File: src/rtl/sram_pkg.sv
// Shared definitions for the SRAM arbiter: FSM encodings, default SRAM widths, port ids.
package sram_pkg;

   localparam int unsigned SRAM_ADDR_W = 18;
   localparam int unsigned SRAM_DATA_W = 16;

   localparam logic PORT_A = 1'b0;
   localparam logic PORT_B = 1'b1;

   typedef enum logic [1:0] {
      IDLE   = 2'd0,
      SETUP  = 2'd1,
      ACCESS = 2'd2,
      DONE   = 2'd3
   } arb_state_e;

endpackage

File: src/rtl/sram_arb_pick.sv
// Combinational winner selection between ports A and B.
// SRAM_ARB_ROUND_ROBIN_EN: on a tie the port not granted last wins; otherwise A has fixed priority.
module sram_arb_pick
   import sram_pkg::*;
(
   input  logic a_req,
   input  logic b_req,
   input  logic last_grant,
   output logic valid_c,
   output logic winner_c
);

`ifndef SRAM_ARB_ROUND_ROBIN_EN
   logic unused_last_grant;
   assign unused_last_grant = last_grant;
`endif

   always_comb begin
      valid_c  = a_req | b_req;
      winner_c = PORT_A;
`ifdef SRAM_ARB_ROUND_ROBIN_EN
      if (a_req && b_req) begin
         winner_c = ~last_grant;
      end else if (b_req) begin
         winner_c = PORT_B;
      end
`else
      if (!a_req && b_req) begin
         winner_c = PORT_B;
      end
`endif
   end

endmodule

File: src/rtl/sram_arbiter.sv
// Two-port arbiter in front of SRAM_Controller: latches the winning command, holds it for
// ACCESS_CYCLES, then acks. Build with SRAM_ARB_ROUND_ROBIN_EN for round-robin tie-breaking.
module sram_arbiter
   import sram_pkg::*;
#(
   parameter int unsigned ADDR_WIDTH    = SRAM_ADDR_W,
   parameter int unsigned DATA_WIDTH    = SRAM_DATA_W,
   parameter int unsigned ACCESS_CYCLES = 4
) (
   input  logic                  CLK,
   input  logic                  RSTX,
   input  logic                  A_REQ,
   input  logic                  A_WE,
   input  logic [ADDR_WIDTH-1:0] A_ADDR,
   input  logic [DATA_WIDTH-1:0] A_WDATA,
   output logic                  A_ACK,
   output logic [DATA_WIDTH-1:0] A_RDATA,
   input  logic                  B_REQ,
   input  logic                  B_WE,
   input  logic [ADDR_WIDTH-1:0] B_ADDR,
   input  logic [DATA_WIDTH-1:0] B_WDATA,
   output logic                  B_ACK,
   output logic [DATA_WIDTH-1:0] B_RDATA,
   output logic                  MEM_WE,
   output logic [ADDR_WIDTH-1:0] MEM_ADDR,
   output logic [DATA_WIDTH-1:0] MEM_WDATA,
   input  logic [DATA_WIDTH-1:0] MEM_RDATA,
   output logic                  GRANT,
   output logic                  BUSY
);

   localparam int unsigned      CNT_W    = 4;
   localparam logic [CNT_W-1:0] CNT_LAST = CNT_W'(ACCESS_CYCLES - 1);

   arb_state_e            state_q, state_d;
   logic [CNT_W-1:0]      cnt_q, cnt_d;
   logic                  grant_q, grant_d;
   logic                  busy_q, busy_d;
   logic                  cmd_we_q, cmd_we_d;
   logic [ADDR_WIDTH-1:0] cmd_addr_q, cmd_addr_d;
   logic [DATA_WIDTH-1:0] cmd_wdata_q, cmd_wdata_d;
   logic                  mem_we_q, mem_we_d;
   logic [ADDR_WIDTH-1:0] mem_addr_q, mem_addr_d;
   logic [DATA_WIDTH-1:0] mem_wdata_q, mem_wdata_d;
   logic                  a_ack_q, a_ack_d;
   logic                  b_ack_q, b_ack_d;
   logic [DATA_WIDTH-1:0] a_rdata_q, a_rdata_d;
   logic [DATA_WIDTH-1:0] b_rdata_q, b_rdata_d;
   logic                  req_valid;
   logic                  req_winner;

   sram_arb_pick u_pick (
      .a_req      (A_REQ),
      .b_req      (B_REQ),
      .last_grant (grant_q),
      .valid_c    (req_valid),
      .winner_c   (req_winner)
   );

   // Next-state, command latch and output computation
   always_comb begin
      state_d     = state_q;
      cnt_d       = cnt_q;
      grant_d     = grant_q;
      cmd_we_d    = cmd_we_q;
      cmd_addr_d  = cmd_addr_q;
      cmd_wdata_d = cmd_wdata_q;
      mem_we_d    = mem_we_q;
      mem_addr_d  = mem_addr_q;
      mem_wdata_d = mem_wdata_q;
      a_ack_d     = 1'b0;
      b_ack_d     = 1'b0;
      a_rdata_d   = a_rdata_q;
      b_rdata_d   = b_rdata_q;

      case (state_q)
         IDLE: begin
            mem_we_d = 1'b0;
            if (req_valid) begin
               grant_d = req_winner;
               if (req_winner == PORT_B) begin
                  cmd_we_d    = B_WE;
                  cmd_addr_d  = B_ADDR;
                  cmd_wdata_d = B_WDATA;
               end else begin
                  cmd_we_d    = A_WE;
                  cmd_addr_d  = A_ADDR;
                  cmd_wdata_d = A_WDATA;
               end
               state_d = SETUP;
            end
         end
         SETUP: begin
            mem_we_d    = cmd_we_q;
            mem_addr_d  = cmd_addr_q;
            mem_wdata_d = cmd_wdata_q;
            cnt_d       = '0;
            state_d     = ACCESS;
         end
         ACCESS: begin
            if (cnt_q == CNT_LAST) begin
               state_d = DONE;
            end else begin
               cnt_d = cnt_q + CNT_W'(1);
            end
         end
         DONE: begin
            mem_we_d = 1'b0;
            if (grant_q == PORT_B) begin
               b_ack_d = 1'b1;
               if (!cmd_we_q) b_rdata_d = MEM_RDATA;
            end else begin
               a_ack_d = 1'b1;
               if (!cmd_we_q) a_rdata_d = MEM_RDATA;
            end
            state_d = IDLE;
         end
         default: state_d = IDLE;
      endcase

      busy_d = (state_d != IDLE);
   end

   always_ff @(posedge CLK or negedge RSTX) begin
      if (!RSTX) begin
         state_q     <= IDLE;
         cnt_q       <= '0;
         grant_q     <= PORT_A;
         busy_q      <= 1'b0;
         cmd_we_q    <= 1'b0;
         cmd_addr_q  <= '0;
         cmd_wdata_q <= '0;
         mem_we_q    <= 1'b0;
         mem_addr_q  <= '0;
         mem_wdata_q <= '0;
         a_ack_q     <= 1'b0;
         b_ack_q     <= 1'b0;
         a_rdata_q   <= '0;
         b_rdata_q   <= '0;
      end else begin
         state_q     <= state_d;
         cnt_q       <= cnt_d;
         grant_q     <= grant_d;
         busy_q      <= busy_d;
         cmd_we_q    <= cmd_we_d;
         cmd_addr_q  <= cmd_addr_d;
         cmd_wdata_q <= cmd_wdata_d;
         mem_we_q    <= mem_we_d;
         mem_addr_q  <= mem_addr_d;
         mem_wdata_q <= mem_wdata_d;
         a_ack_q     <= a_ack_d;
         b_ack_q     <= b_ack_d;
         a_rdata_q   <= a_rdata_d;
         b_rdata_q   <= b_rdata_d;
      end
   end

   assign A_ACK     = a_ack_q;
   assign B_ACK     = b_ack_q;
   assign A_RDATA   = a_rdata_q;
   assign B_RDATA   = b_rdata_q;
   assign MEM_WE    = mem_we_q;
   assign MEM_ADDR  = mem_addr_q;
   assign MEM_WDATA = mem_wdata_q;
   assign GRANT     = grant_q;
   assign BUSY      = busy_q;

endmodule

File: config.mk
export PLATFORM = asap7
export DESIGN_NAME = sram_arbiter
export DESIGN_NICKNAME = d
export VERILOG_FILES = /design/src/rtl/sram_pkg.sv /design/src/rtl/sram_arb_pick.sv /design/src/rtl/sram_arbiter.sv
export SDC_FILE = /design/constraint.sdc
export NUM_CORES = 1
export LEC_CHECK = 0
export BUFFER_PORTS_ARGS = -buffer_cell BUFx2_ASAP7_75t_R
export CORE_MARGIN = 1
export CORE_UTILIZATION = 42
export CORNER = TC
export DETAILED_ROUTE_END_ITERATION = 6
export GPL_TIMING_DRIVEN = 0
export PLACE_DENSITY = 0.66
export SLEW_MARGIN = 20
export SYNTH_ARGS = -nofsm -noshare
export SYNTH_HDL_FRONTEND = slang
export SYNTH_HIERARCHICAL = 1
export SYNTH_MINIMUM_KEEP_SIZE = 0
export SYNTH_SLANG_ARGS = --single-unit
File: constraint.sdc
# times in ps, capacitances in fF
create_clock -name CLK -period 280 [get_ports CLK]
set_clock_uncertainty 5 [all_clocks]
set_input_delay 14 -clock CLK [delete_from_list [all_inputs] [get_ports CLK]]
set_output_delay 14 -clock CLK [all_outputs]
set_load 1 [all_outputs]
# After elaboration in Yosys (flattened, before gate mapping)
# Index checks and enable logic that the tools add are counted.
totals:
  register_bits: 112
  inputBits: 90
  out_inout_bits: 71
  elab_cells: 48
classes:
  addsub: 1
  eq_ne: 5
  muxes: 14
  bitwise: 3
  n_reduce_logical: 11
op_table:
  columns: ["operator", "n"]
  rows:
  - ["18-bit 2-to-1 mux", 1]
  - ["16-bit 2-to-1 mux", 1]
  - ["2-bit case mux with 4 select lines", 1]
  - ["4-bit case mux with 2 select lines", 1]
  - ["1-bit 2-to-1 mux", 6]
  - ["3-bit AND reduction", 2]
  - ["2-bit nonzero test", 3]
  - ["4-bit by 1-bit adder with 4-bit output, second input constant", 1]
  - ["2-bit == test, second input constant", 2]
  - ["4-bit by 2-bit == test with 1-bit output, second input constant", 1]
  - ["2-bit 2-to-1 mux", 2]
  - ["4-bit 2-to-1 mux", 1]
  - ["2-bit AND reduction", 2]
  - ["2-bit by 1-bit == test with 1-bit output, second input constant", 1]
  - ["2-bit logical NOT", 1]
  - ["2-bit inequality test, second input constant", 1]
  - ["1-bit inverter", 2]
  - ["1-bit case mux with 2 select lines", 1]
  - ["2-bit OR reduction", 1]
  - ["1-bit logical AND", 1]
  - ["1-bit logical NOT", 1]
  - ["1-bit OR", 1]

# Logic depth before layout (Yosys ltp)
# Gate-level depths: netlist of run 1.
logic_depth:
  word_depth: 4
  mapped_depth: 7
  depth_no_buf: 5

# Hierarchy
# Netlist of run 1, hierarchy kept.
by_module_without_submodules:
  columns: ["mod", "instances", "cells_each", "area_per_inst_um2", "seq_area_each_um2"]
  rows:
  - ["sram_arbiter", 1, 538, 79.694, 42.457]
  - ["sram_arb_pick", 1, 3, 0.379, 0.000]

# Worst setup path before layout of run 1
# No wires, ideal clock.
synth_timing:
  path_type: "register to register"
  startpoint: "register state_q[0]"
  endpoint: "register cmd_addr_q[13]"
  setup_ps: 23.4
  arrival_ps: 209.0
  required_time_ps: 251.6
  slack_ps: 42.6
  path_stages_with_launch: 5
  cell_sequence: "DFFASRHQNx1 > AND3x4 > BUFx3 > OA211x2 > AOI21x1"
synth_between:
  elab_chain_len: 2
synth_rtl:
  columns: ["element", "line_no", "rtl"]
  rows:
  - ["start, declared", "sram_arbiter.sv:35", "arb_state_e state_q, state_d;"]
  - ["start signal, assigned", "sram_arbiter.sv:141", "state_q <= state_d;"]
  - ["2-bit logical NOT", "sram_arbiter.sv:76", "case (state_q)"]
  - ["2-bit AND reduction (no line)", null, null]
  - ["end signal, assigned", "sram_arbiter.sv:146", "cmd_addr_q <= cmd_addr_d;"]
  - ["end, declared", "sram_arbiter.sv:40", "logic [ADDR_WIDTH-1:0] cmd_addr_q, cmd_addr_d;"]
# No other way between the ends.
# A chain may end at the register's enable or synchronous reset.

# Worst setup path after layout of run 1
layout_timing:
  startpoint: "register state_q[1]"
  endpoint: "register cmd_addr_q[6]"
# The elaborated chain is that of the path after synthesis.

==> results of run 1 <==
[area by class of cell]
cell class | instances | area [sq um] | area share, %
tie cells | 112 | 4.90 | 4.25
clock buffers | 13 | 1.52 | 1.32
plain buffers | 38 | 3.86 | 3.35
flip-flops and latches | 112 | 42.5 | 36.8
clock inverters | 3 | 0.292 | 0.253
multi-input cells | 275 | 28.5 | 24.7
inverters | 115 | 5.19 | 4.50
well taps | 100 | 2.92 | 2.53
repair buffers | 340 | 25.6 | 22.2
[cell families after synthesis]
| kind of cell | Yosys count | share of synthesized area [%] |
|---|---|---|
| simple gates | 129 | 15.4 |
| buf+inv | 153 | 11.3 |
| compound gates | 145 | 20.1 |
| flops | 112 | 53.0 |
| fa+ha+maj | 1 | 0.164 |
| other cells | 1 | 0.0546 |
[power by group]
group          switching [mW]  internal [mW]
logic                   0.558          0.556
registers               0.140          0.794
clock network           0.153          0.104
[worst paths after layout]
| check | start | to | slack (ps) | cells after the start |
|---|---|---|---|---|
| min in group CLK | MEM_RDATA[1] | B_RDATA[1]$_DFFE_PN0P_ | 7 | 5 |
| max in group asynchronous | RSTX | MEM_ADDR[5]$_DFFE_PN0P_ | 187 | 6 |
| setup reg to reg | state_q[1]$_DFF_PN0_ | cmd_addr_q[6]$_DFFE_PN0P_ | 27 | 6 |
| hold reg to reg | cmd_addr_q[5]$_DFFE_PN0P_ | cmd_addr_q[5]$_DFFE_PN0P_ | 50 | 1 |
| hold / removal | RSTX | B_RDATA[7]$_DFFE_PN0P_ | 6 | 5 |
| setup / recovery | state_q[1]$_DFF_PN0_ | cmd_addr_q[6]$_DFFE_PN0P_ | 27 | 6 |
[routing by layer]
metal | global-route usage (%) | vias up
M1 | - | 2569
M2 | 19.8 | 3574
M3 | 20.4 | 434
M4 | 3.28 | 85
M5 | 3.32 | 0
M6 | 0 | 0
M7 | 0 | -
[Yosys cell counts]
master	count	area, sq um
NOR3x2	1	0.292
OR4x2	1	0.117
OR2x6	1	0.175
OAI22x1	1	0.146
AOI211x1	1	0.175
OR3x1	5	0.437
AND4x1	17	1.74
OA211x2	36	4.20
INVx8	1	0.146
AND2x4	1	0.146
BUFx3	8	0.700
BUFx6f	3	0.437
NOR2x2	1	0.146
DFFASRHQNx1	112	42.5
OR4x1	1	0.102
AND2x2	4	0.350
AND3x1	53	4.64
BUFx12f	4	1.05
AND5x1	1	0.117
INVx1	111	4.86
BUFx2	23	1.68
AO21x1	26	2.27
TIEHIx1	1	0.0437
INVx2	2	0.117
NAND3x1	1	0.160
AOI21x1	69	8.05
MAJx2	1	0.131
AO21x2	10	1.02
OA21x2	2	0.204
AND3x4	1	0.204
NAND2x2	2	0.292
INVx3	1	0.0729
NAND2x1	37	3.24
NOR2x1	2	0.175
[worst max-delay path, stage by stage (launching register included)]
cell         delay, ps
DFFASRHQNx1         65
BUFx6f              30
AND3x4              34
BUFx3               29
OA211x2             41
AOI21x1             13
BUFx2               19
[registers in the layout, indices dropped and copies added, names as in the netlist, 2 cells and up]
name	flops
A_RDATA	16
MEM_ADDR	18
cmd_wdata_q	16
MEM_WDATA	16
cmd_addr_q	18
state_q	2
B_RDATA	16
cnt_q	4
[per-stage QoR]
stage / util, % / cells
floorplan: - / 652
global placement: 53.5 / 912
detailed placement: 54.0 / 914
CTS: 61.9 / 1106
global route: 62.0 / 1108
finish: 62.0 / 1108
[what timing repair did]
item | CTS | global route
hold buffers | 176 | 0
setup buffers | 0 | 2
endpoints found under the setup margin | 0 | 16
endpoints found under the hold margin | 99 | 0
==> qor.csv, run 1 <==
stage,metric,value,unit
clock_tree,# resized after CTS,0,
timing,fin. max-slew vios,0,
cells_and_area,Fill cells,945,
routing,routed wl M4,223,um
grt,grt total ovfl,0,
clock_tree,CTS tree,built,
cells_and_area,"commonest non-fill, non-tap cell in the layout",BUFx2,
die,FP Rows,50,
worst_hold_path,Hold Path Class,in -> async,
routing,drt drc,0,
run_status,status,completed,
die,Die Span Y,15.8,um
routing,WL per Instance,1.73,um
yosys,Synthesis Warnings,33,
clock_tree,clock sink total,112,
clock_tree,# H-tree levels,3,
placement,Post-Place Setup Slack,19.9,ps
routing,Top Metal Used,M5,
routing,Starting DRT DRC Count,156,
yosys,synth unique cells,34,
grt,first-pass GRT wire length,3100,um
yosys,"Avg Cell Area, Syn",0.148,sq um
clock_tree,CTS root buffer,BUFx4,
timing,Slew @ Worst Pin,144,ps
power_and_ir_drop,Pwr Density,20000,nW/um^2
yosys,Syn Inst Count,541,
timing,Final Cycle Share,90.3,%
clock_tree,clk slew on worst S/H paths,29,ps
cells_and_area,layout cell share with drive strength beyond 1,45.5,%
routing,via count,6662,
timing,relative slew slack,55.1,%
timing,final hold vios,0,
grt,All-Layer GR Usage,9.58,%
critical_path,data required time of the worst path,327,ps
die,CORE AREA,186,sq um
clock_tree,Num CTS Buffers,9,
cells_and_area,Finished Cell Area,115,sq um
power_and_ir_drop,Pleak,83.1,nW
timing,post-route setup slack,27.2,ps
die,Ports,161,
cells_and_area,"commonest non-fill, non-tap cells in the layout","359 x BUFx2, 112 x DFFASRHQNx1, 112 x TIEHIx1",
clock_tree,Clock Tree Buf Depth,2,
placement,Area after DPL,100,sq um
power_and_ir_drop,Worst VDD drop,5.70,mV
placement,dpl hpwl,1340,um
routing,1st-pass router iterations,4,
die,Die X,15.8,um
yosys,"flops & latches, synth",112,
critical_path,CP startpoint kind,flip-flop,
routing,WL M2,638,um
job,max-cap violation count,0,
critical_path,CP Max Fanout,10,
clock_tree,"Clk Latency, worst-skew pair",66,ps
placement,gpl congestion,0.579,
yosys,register area share after synthesis,53.0,%
cells_and_area,nets@finish,1093,
critical_path,Worst Setup End Kind,flip-flop,
routing,WL final,1920,um
critical_path,WS Path Type,reg -> reg,
routing,DR WL M3,964,um
cells_and_area,Ant. Diodes,0,
timing,Setup TNS Final,0,ps
grt,largest net degree at the start of global routing,43,
routing,mean number of vias per cell,6.01,
routing,Antenna Violating Nets Remaining,0,
grt,vias in the first global route,6680,
cells_and_area,Layout area overhead,44.0,%
yosys,Synth Cell Area,80.1,sq um
critical_path,Critical Path AT,300,ps
timing,Worst Hold Margin,5.71,ps
timing,Final setup viols,0,
die,Initial Util,43.1,%
die,full die area,250,sq um
timing,f_max,3960,MHz
placement,Port Buf Inserts,160,
timing,min Tclk post-route,253,ps
timing,RSZ-0062 raised after global routing,false,
power_and_ir_drop,total power,2.30,mW
Power figures use the tool's default switching activity.
==> run 2, diff against run 1 <==
- CORE_UTILIZATION: 42 -> 40
- PLACE_DENSITY: 0.66 -> 0.63
==> run 2 against run 1 <==
Clock-buffer cell count shrank 3. Sequential cell count is the same. Die area grew 4.4%.
==> qor.csv, run 2 (synthesized netlist as in run 1, its figures left out) <==
stage,metric,value,unit,change
clock_tree,clock sink total,112,,unchanged
grt,vias in the first global route,6558,,"was 6,680"
routing,drt drc,0,,unchanged
placement,Post-Place Setup Slack,20.1,ps,was 19.9 ps
critical_path,crit-path cells,BUFx6f > AND3x4 > BUFx3 > OA211x2 > AOI21x1 > BUFx2,,unchanged
critical_path,Slowest cell on crit path,DFFASRHQNx1,,unchanged
clock_tree,Num CTS Buffers,9,,unchanged
worst_hold_path,Hold Path Class,in -> reg,,was in -> async
placement,dpl hpwl,1350,um,was 1340 um
timing,Slew @ Worst Pin,195,ps,was 144 ps
placement,Port Buf Inserts,160,,unchanged
die,Die X,16.1,um,was 15.8 um
power_and_ir_drop,internal power,1.44,mW,was 1.45 mW
critical_path,crit-path max cell delay,65,ps,about the same
power_and_ir_drop,Pleak,82.6,nW,was 83.1 nW
cells_and_area,Layout area overhead,44.2,%,was 44.0%
job,max-cap violation count,0,,unchanged
timing,Setup TNS Final,0,ps,unchanged
placement,Area after DPL,100,sq um,about the same
power_and_ir_drop,Pwr Density,19900,nW/um^2,"was 20,000 nW/um^2"
routing,via count,6667,,"was 6,662"
cells_and_area,Finished Cell Area,116,sq um,was 115 sq um
clock_tree,# resized after CTS,0,,unchanged
timing,min Tclk post-route,255,ps,was 253 ps
critical_path,CP startpoint kind,flip-flop,,unchanged
timing,fin. max-slew vios,0,,unchanged
timing,RSZ-0062 raised after global routing,false,,unchanged
cells_and_area,nets@finish,1093,,unchanged
clock_tree,clk slew on worst S/H paths,34,ps,was 29 ps
power_and_ir_drop,part of the power in combinational logic,48.5,%,was 48.3%
timing,f_max,3920,MHz,was 3960 MHz
timing,final hold vios,0,,unchanged
clock_tree,# H-tree levels,3,,unchanged
cells_and_area,"commonest non-fill, non-tap cells in the layout","358 x BUFx2, 112 x DFFASRHQNx1, 112 x TIEHIx1",,"was 359 x BUFx2, 112 x DFFASRHQNx1, 112 x TIEHIx1"
cells_and_area,"commonest non-fill, non-tap cell in the layout",BUFx2,,unchanged
power_and_ir_drop,Clock power frac,11.0,%,was 11.1%
routing,Antenna Violating Nets Remaining,0,,unchanged
run_status,status,completed,,unchanged
critical_path,Critical Path AT,304,ps,was 300 ps
routing,mean number of vias per cell,6.00,,was 6.01
critical_path,Worst Setup End Kind,flip-flop,,unchanged
die,Die Span Y,16.1,um,was 15.8 um
timing,post-route setup slack,24.6,ps,was 27.2 ps
die,Initial Util,40.5,%,was 43.1%
critical_path,WS Path Type,reg -> reg,,unchanged
routing,WL per Instance,1.71,um,was 1.73 um
timing,Final Cycle Share,91.2,%,was 90.3%
grt,All-Layer GR Usage,9.00,%,was 9.58%
cells_and_area,Fill cells,1014,,was 945
critical_path,data required time of the worst path,328,ps,was 327 ps
clock_tree,CTS root buffer,BUFx4,,unchanged
power_and_ir_drop,Switch Pwr,0.864,mW,was 0.850 mW
cells_and_area,Ant. Diodes,0,,unchanged
power_and_ir_drop,Sw Share,37.5,%,was 36.9%
timing,Final setup viols,0,,unchanged
timing,relative slew slack,39.0,%,was 55.1%
power_and_ir_drop,total power,2.30,mW,about the same
routing,1st-pass router iterations,4,,unchanged
placement,gpl congestion,0.549,,was 0.579
die,full die area,261,sq um,was 250 sq um
clock_tree,CTS tree,built,,unchanged
routing,WL final,1900,um,was 1920 um
die,FP Rows,52,,was 50
die,CORE AREA,198,sq um,was 186 sq um
grt,largest net degree at the start of global routing,42,,was 43
cells_and_area,Final Util,58.4,%,was 62.0%
cells_and_area,layout cell share with drive strength beyond 1,45.5,%,unchanged
routing,Starting DRT DRC Count,116,,was 156
critical_path,CP Max Fanout,10,,unchanged
die,Ports,161,,unchanged
grt,first-pass GRT wire length,3070,um,was 3100 um
clock_tree,"Clk Latency, worst-skew pair",69,ps,was 66 ps
power_and_ir_drop,Worst VDD drop,5.93,mV,was 5.70 mV
clock_tree,Clock Tree Buf Depth,2,,unchanged
power_and_ir_drop,register share of total power,40.6,%,was 40.5%
grt,grt total ovfl,0,,unchanged
-- run 2: worst paths after layout --
kind | start | to | slack (ps) | cells past startpoint
worst min register to register | cmd_wdata_q[13]$_DFFE_PN0P_ | cmd_wdata_q[13]$_DFFE_PN0P_ | 50 | 1
worst max register to register | state_q[1]$_DFF_PN0_ | cmd_addr_q[9]$_DFFE_PN0P_ | 25 | 6
worst min-delay path | B_ADDR[2] | cmd_addr_q[2]$_DFFE_PN0P_ | 4 | 6
worst max-delay path | state_q[1]$_DFF_PN0_ | cmd_addr_q[9]$_DFFE_PN0P_ | 25 | 6
max in group asynchronous | RSTX | MEM_WDATA[5]$_DFFE_PN0P_ | 173 | 5
min in group asynchronous | RSTX | A_RDATA[13]$_DFFE_PN0P_ | 5 | 5
-- run 2: cell type report --
| cell class | count | area [sq um] | area share (%) |
|---|---|---|---|
| Sequential cell | 112 | 42.5 | 36.8 |
| Multi-Input combinational cell | 275 | 28.5 | 24.7 |
| Timing Repair Buffer | 340 | 25.4 | 22.0 |
| Inverter | 115 | 5.19 | 4.49 |
| Tie cell | 112 | 4.90 | 4.24 |
| Buffer | 38 | 3.86 | 3.35 |
| Tap cell | 104 | 3.03 | 2.63 |
| Clock buffer | 10 | 1.12 | 0.972 |
| Clock inverter | 6 | 1.02 | 0.884 |
-- run 2: through the flow --
step,hold WS [ps],std cells
floorplan,-12.2,652
global placement,47.7,916
detailed placement,32.7,918
CTS,1.40,1110
global route,0.0529,1112
finish,4.32,1112
-- run 2: what timing repair did --
item,CTS,global route
setup buffers,0,2
hold endpoints to repair,108,0
setup endpoints to repair,0,17
hold buffers,176,0
-- run 2: power groups by stage --
stage	Sequential [mW]	Clock, mW	Combinational, mW
floorplan	0.937	0	0.728
global placement	0.956	0	0.989
detailed placement	0.959	0	1.00
CTS	0.942	0.257	1.11
global route	0.948	0.269	1.18
finish	0.935	0.252	1.12
-- run 2: layer usage --
layer | GRT usage, % | vias to the layer above | routed length, um | part of all wire (%)
M2 | 19.3 | 3596 | 687 | 36
M6 | 0 | 0 | 0 | 0
M3 | 18.9 | 417 | 966 | 51
M4 | 2.84 | 85 | 173 | 9.1
M7 | 0 | - | 0 | 0
M1 | - | 2569 | - | -
M5 | 2.88 | 0 | 70 | 3.7
-- run 2: worst max-delay path, delay by kind of cell, from the launching register on --
family | cells | cell delay [ps]
buf+inv | 3 | 78
flops | 1 | 65
compound gates | 2 | 55
simple gates | 1 | 34
==> run 3, diff against run 2 <==
- SYNTH_HIERARCHICAL: 1 -> unset
- SYNTH_MINIMUM_KEEP_SIZE: 0 -> unset
==> run 3 against run 2 <==
Clock-buffer cell count up 2. First-iteration DRC count rose by 23%. Sequential cell count unchanged. Critical endpoint is now cmd_addr_q[16]$_DFFE_PN0P_.
==> qor.csv, run 3 <==
stage,metric,value,unit,change
power_and_ir_drop,Switch Pwr,0.844,mW,was 0.864 mW
critical_path,WS Path Type,reg -> reg,,unchanged
critical_path,Critical Path AT,319,ps,was 304 ps
power_and_ir_drop,Worst VDD drop,5.08,mV,was 5.93 mV
clock_tree,clock sink total,112,,unchanged
routing,via count,6841,,"was 6,667"
die,Die X,16.6,um,was 16.1 um
die,Ports,161,,unchanged
placement,gpl congestion,0.546,,was 0.549
cells_and_area,"commonest non-fill, non-tap cells in the layout","368 x BUFx2, 112 x DFFASRHQNx1, 112 x TIEHIx1, 112 x INVx1, 72 x OA21x2",,"was 358 x BUFx2, 112 x DFFASRHQNx1, 112 x TIEHIx1"
power_and_ir_drop,register share of total power,35.1,%,was 40.6%
placement,Cells after DPL,957,,was 918
power_and_ir_drop,part of the power in combinational logic,53.6,%,was 48.5%
yosys,Synth async-reset ratio,100,%,unchanged
routing,1st-pass router iterations,4,,unchanged
power_and_ir_drop,total power,2.48,mW,was 2.30 mW
yosys,synth unique cells,30,,was 34
cells_and_area,Layout area overhead,42.3,%,was 44.2%
die,CORE AREA,208,sq um,was 198 sq um
grt,vias in the first global route,6682,,"was 6,558"
grt,grt total ovfl,0,,unchanged
die,FP Rows,53,,was 52
yosys,"flops & latches, synth",112,,unchanged
clock_tree,Clock Tree Buf Depth,2,,unchanged
clock_tree,CTS tree,built,,unchanged
critical_path,R2R cell count,5,,was 6
critical_path,"reg-to-reg slack, setup",8,ps,was 25 ps
routing,mean number of vias per cell,5.93,,was 6.00
critical_path,Worst R2R End,cmd_addr_q[16]$_DFFE_PN0P_,,was cmd_addr_q[9]$_DFFE_PN0P_
yosys,"top cells by area, synth","DFFASRHQNx1 50%, OA31x2 9.0%, OA21x2 8.6%",,"was DFFASRHQNx1 53%, AOI21x1 10%, INVx1 6.1%"
yosys,ys flop type,DFFASRHQNx1,,unchanged
timing,Final setup viols,0,,unchanged
power_and_ir_drop,Pleak,83.2,nW,was 82.6 nW
critical_path,data required time of the worst path,327,ps,was 328 ps
grt,largest net degree at the start of global routing,41,,was 42
cells_and_area,final non-filler cell total,1154,,"was 1,112"
yosys,register area share after synthesis,50.0,%,was 53.0%
clock_tree,# H-tree levels,3,,unchanged
yosys,Syn Inst Count,578,,was 541
clock_tree,"Clk Latency, worst-skew pair",68,ps,was 69 ps
yosys,"Avg Cell Area, Syn",0.147,sq um,was 0.148 sq um
routing,Starting DRT DRC Count,143,,was 116
timing,relative slew slack,45.2,%,was 39.0%
routing,Antenna Violating Nets Remaining,0,,unchanged
power_and_ir_drop,Clock power frac,11.3,%,was 11.0%
placement,dpl hpwl,1430,um,was 1350 um
timing,min Tclk post-route,272,ps,was 255 ps
cells_and_area,Final Util,58.1,%,was 58.4%
die,Initial Util,40.9,%,was 40.5%
timing,Final Cycle Share,97.3,%,was 91.2%
critical_path,CP Capture Point,cmd_addr_q[16]$_DFFE_PN0P_,,was cmd_addr_q[9]$_DFFE_PN0P_
worst_hold_path,Hold Path Class,in -> reg,,unchanged
timing,fin. max-slew vios,0,,unchanged
cells_and_area,layout cell share with drive strength beyond 1,52.6,%,was 45.5%
grt,first-pass GRT wire length,3210,um,was 3070 um
timing,RSZ-0062 raised after global routing,false,,unchanged
routing,WL final,2000,um,was 1900 um
die,full die area,275,sq um,was 261 sq um
yosys,Synthesis Warnings,1,,was 33
yosys,Synth Cell Area,85.0,sq um,was 80.1 sq um
critical_path,r2r startpoint,state_q[0]$_DFF_PN0_,,was state_q[1]$_DFF_PN0_
power_and_ir_drop,internal power,1.64,mW,was 1.44 mW
cells_and_area,"commonest non-fill, non-tap cell in the layout",BUFx2,,unchanged
cells_and_area,Fill cells,1119,,"was 1,014"
cells_and_area,Ant. Diodes,0,,unchanged
timing,f_max,3670,MHz,was 3920 MHz
die,Die Span Y,16.6,um,was 16.1 um
clock_tree,clk slew on worst S/H paths,33,ps,was 34 ps
timing,Slew @ Worst Pin,175,ps,was 195 ps
routing,WL per Instance,1.73,um,was 1.71 um
critical_path,CP Max Fanout,10,,unchanged
power_and_ir_drop,Pwr Density,20600,nW/um^2,"was 19,900 nW/um^2"
critical_path,CP startpoint kind,flip-flop,,unchanged
run_status,status,completed,,unchanged
yosys,Post-synth top cells,"112 x DFFASRHQNx1, 112 x INVx1, 72 x OA21x2, 68 x AO21x1, 53 x AND3x1",,"was 112 x DFFASRHQNx1, 111 x INVx1, 69 x AOI21x1, 53 x AND3x1, 37 x NAND2x1"
yosys,top-area cell type share of the netlist area,50.0,%,was 53.0%
placement,Port Buf Inserts,160,,unchanged
clock_tree,CTS root buffer,BUFx4,,unchanged
job,max-cap violation count,0,,unchanged
clock_tree,Num CTS Buffers,9,,unchanged
critical_path,CP Launch Point,state_q[0]$_DFF_PN0_,,was state_q[1]$_DFF_PN0_
timing,Setup TNS Final,0,ps,unchanged
yosys,Synth area leader,DFFASRHQNx1,,unchanged
grt,All-Layer GR Usage,8.91,%,was 9.00%
timing,final hold vios,0,,unchanged
routing,drt drc,0,,unchanged
cells_and_area,nets@finish,1133,,"was 1,093"
power_and_ir_drop,Sw Share,34.0,%,was 37.5%
critical_path,Worst Setup End Kind,flip-flop,,unchanged
run 3: worst min path at each step:
| stage | depth (start not counted) | to | from | slack, ps |
|---|---|---|---|---|
| finish | 5 | A_RDATA[11]$_DFFE_PN0P_ | MEM_RDATA[11] | 5 |
| global route | 5 | cmd_addr_q[7]$_DFFE_PN0P_ | B_ADDR[7] | 0.2 |
| CTS | 5 | A_RDATA[10]$_DFFE_PN0P_ | MEM_RDATA[10] | 0.6 |
| detailed placement | 1 | A_RDATA[8]$_DFFE_PN0P_ | RSTX | 35 |
| global placement | 3 | B_RDATA[1]$_DFFE_PN0P_ | MEM_RDATA[1] | 48 |
| floorplan | 0 | A_ACK$_DFF_PN0_ | RSTX | -12 |
run 3: critical path, cell delays in order (launching register included):
cell and delay [ps]:
DFFASRHQNx1 88, AND2x2 40, OAI21x1 30, BUFx6f 40, OA31x2 32, BUFx2 18
run 3: final cells by class:
| type | count | area [sq um] | share of cell area, % |
|---|---|---|---|
| Sequential cell | 112 | 42.5 | 35.1 |
| Multi-Input combinational cell | 308 | 33.6 | 27.8 |
| Timing Repair Buffer | 343 | 25.5 | 21.1 |
| Inverter | 113 | 4.97 | 4.11 |
| Tie cell | 112 | 4.90 | 4.05 |
| Buffer | 44 | 3.95 | 3.27 |
| Tap cell | 106 | 3.09 | 2.56 |
| Clock buffer | 12 | 1.50 | 1.24 |
| Clock inverter | 4 | 0.875 | 0.724 |
run 3: power by group through the flow:
stage	Combinational (mW)	Clock [mW]	Sequential, mW
after floorplan	0.941	0	0.883
after global placement	1.23	0	0.890
after detailed placement	1.24	0	0.891
after CTS	1.33	0.286	0.873
after global routing	1.40	0.299	0.882
final	1.33	0.281	0.872
run 3: kinds of logic after synthesis:
kind of cell,Yosys count,synth area share (%)
compound gates,182,25.7
buf+inv,157,10.5
simple gates,125,13.6
flops,112,50.0
xor+xnor,1,0.189
other cells,1,0.0515
run 3: per-stage QoR:
step	worst slack (ps)	hold slack [ps]	cell area, sq um
finish	7.63	4.69	121
global route	1.23	0.216	121
CTS	4.19	0.634	120
detailed placement	22.6	34.7	105
global placement	24.6	47.9	105
floorplan	46.3	-12.2	89.8
run 3: metal layers:
| layer | routed length, um | track usage [%] |
|---|---|---|
| M4 | 205 | 3.45 |
| M3 | 968 | 17.8 |
| M2 | 749 | 19.6 |
| M7 | 0 | 0 |
| M5 | 76 | 2.74 |
| M6 | 0 | 0 |
run 3: repair_timing:
action                                  in CTS  in global routing
endpoints found under the setup margin       0                  5
resized for setup                            0                  1
hold endpoints to repair                   107                  5
setup buffers                                0                  1
hold buffers                               176                  4
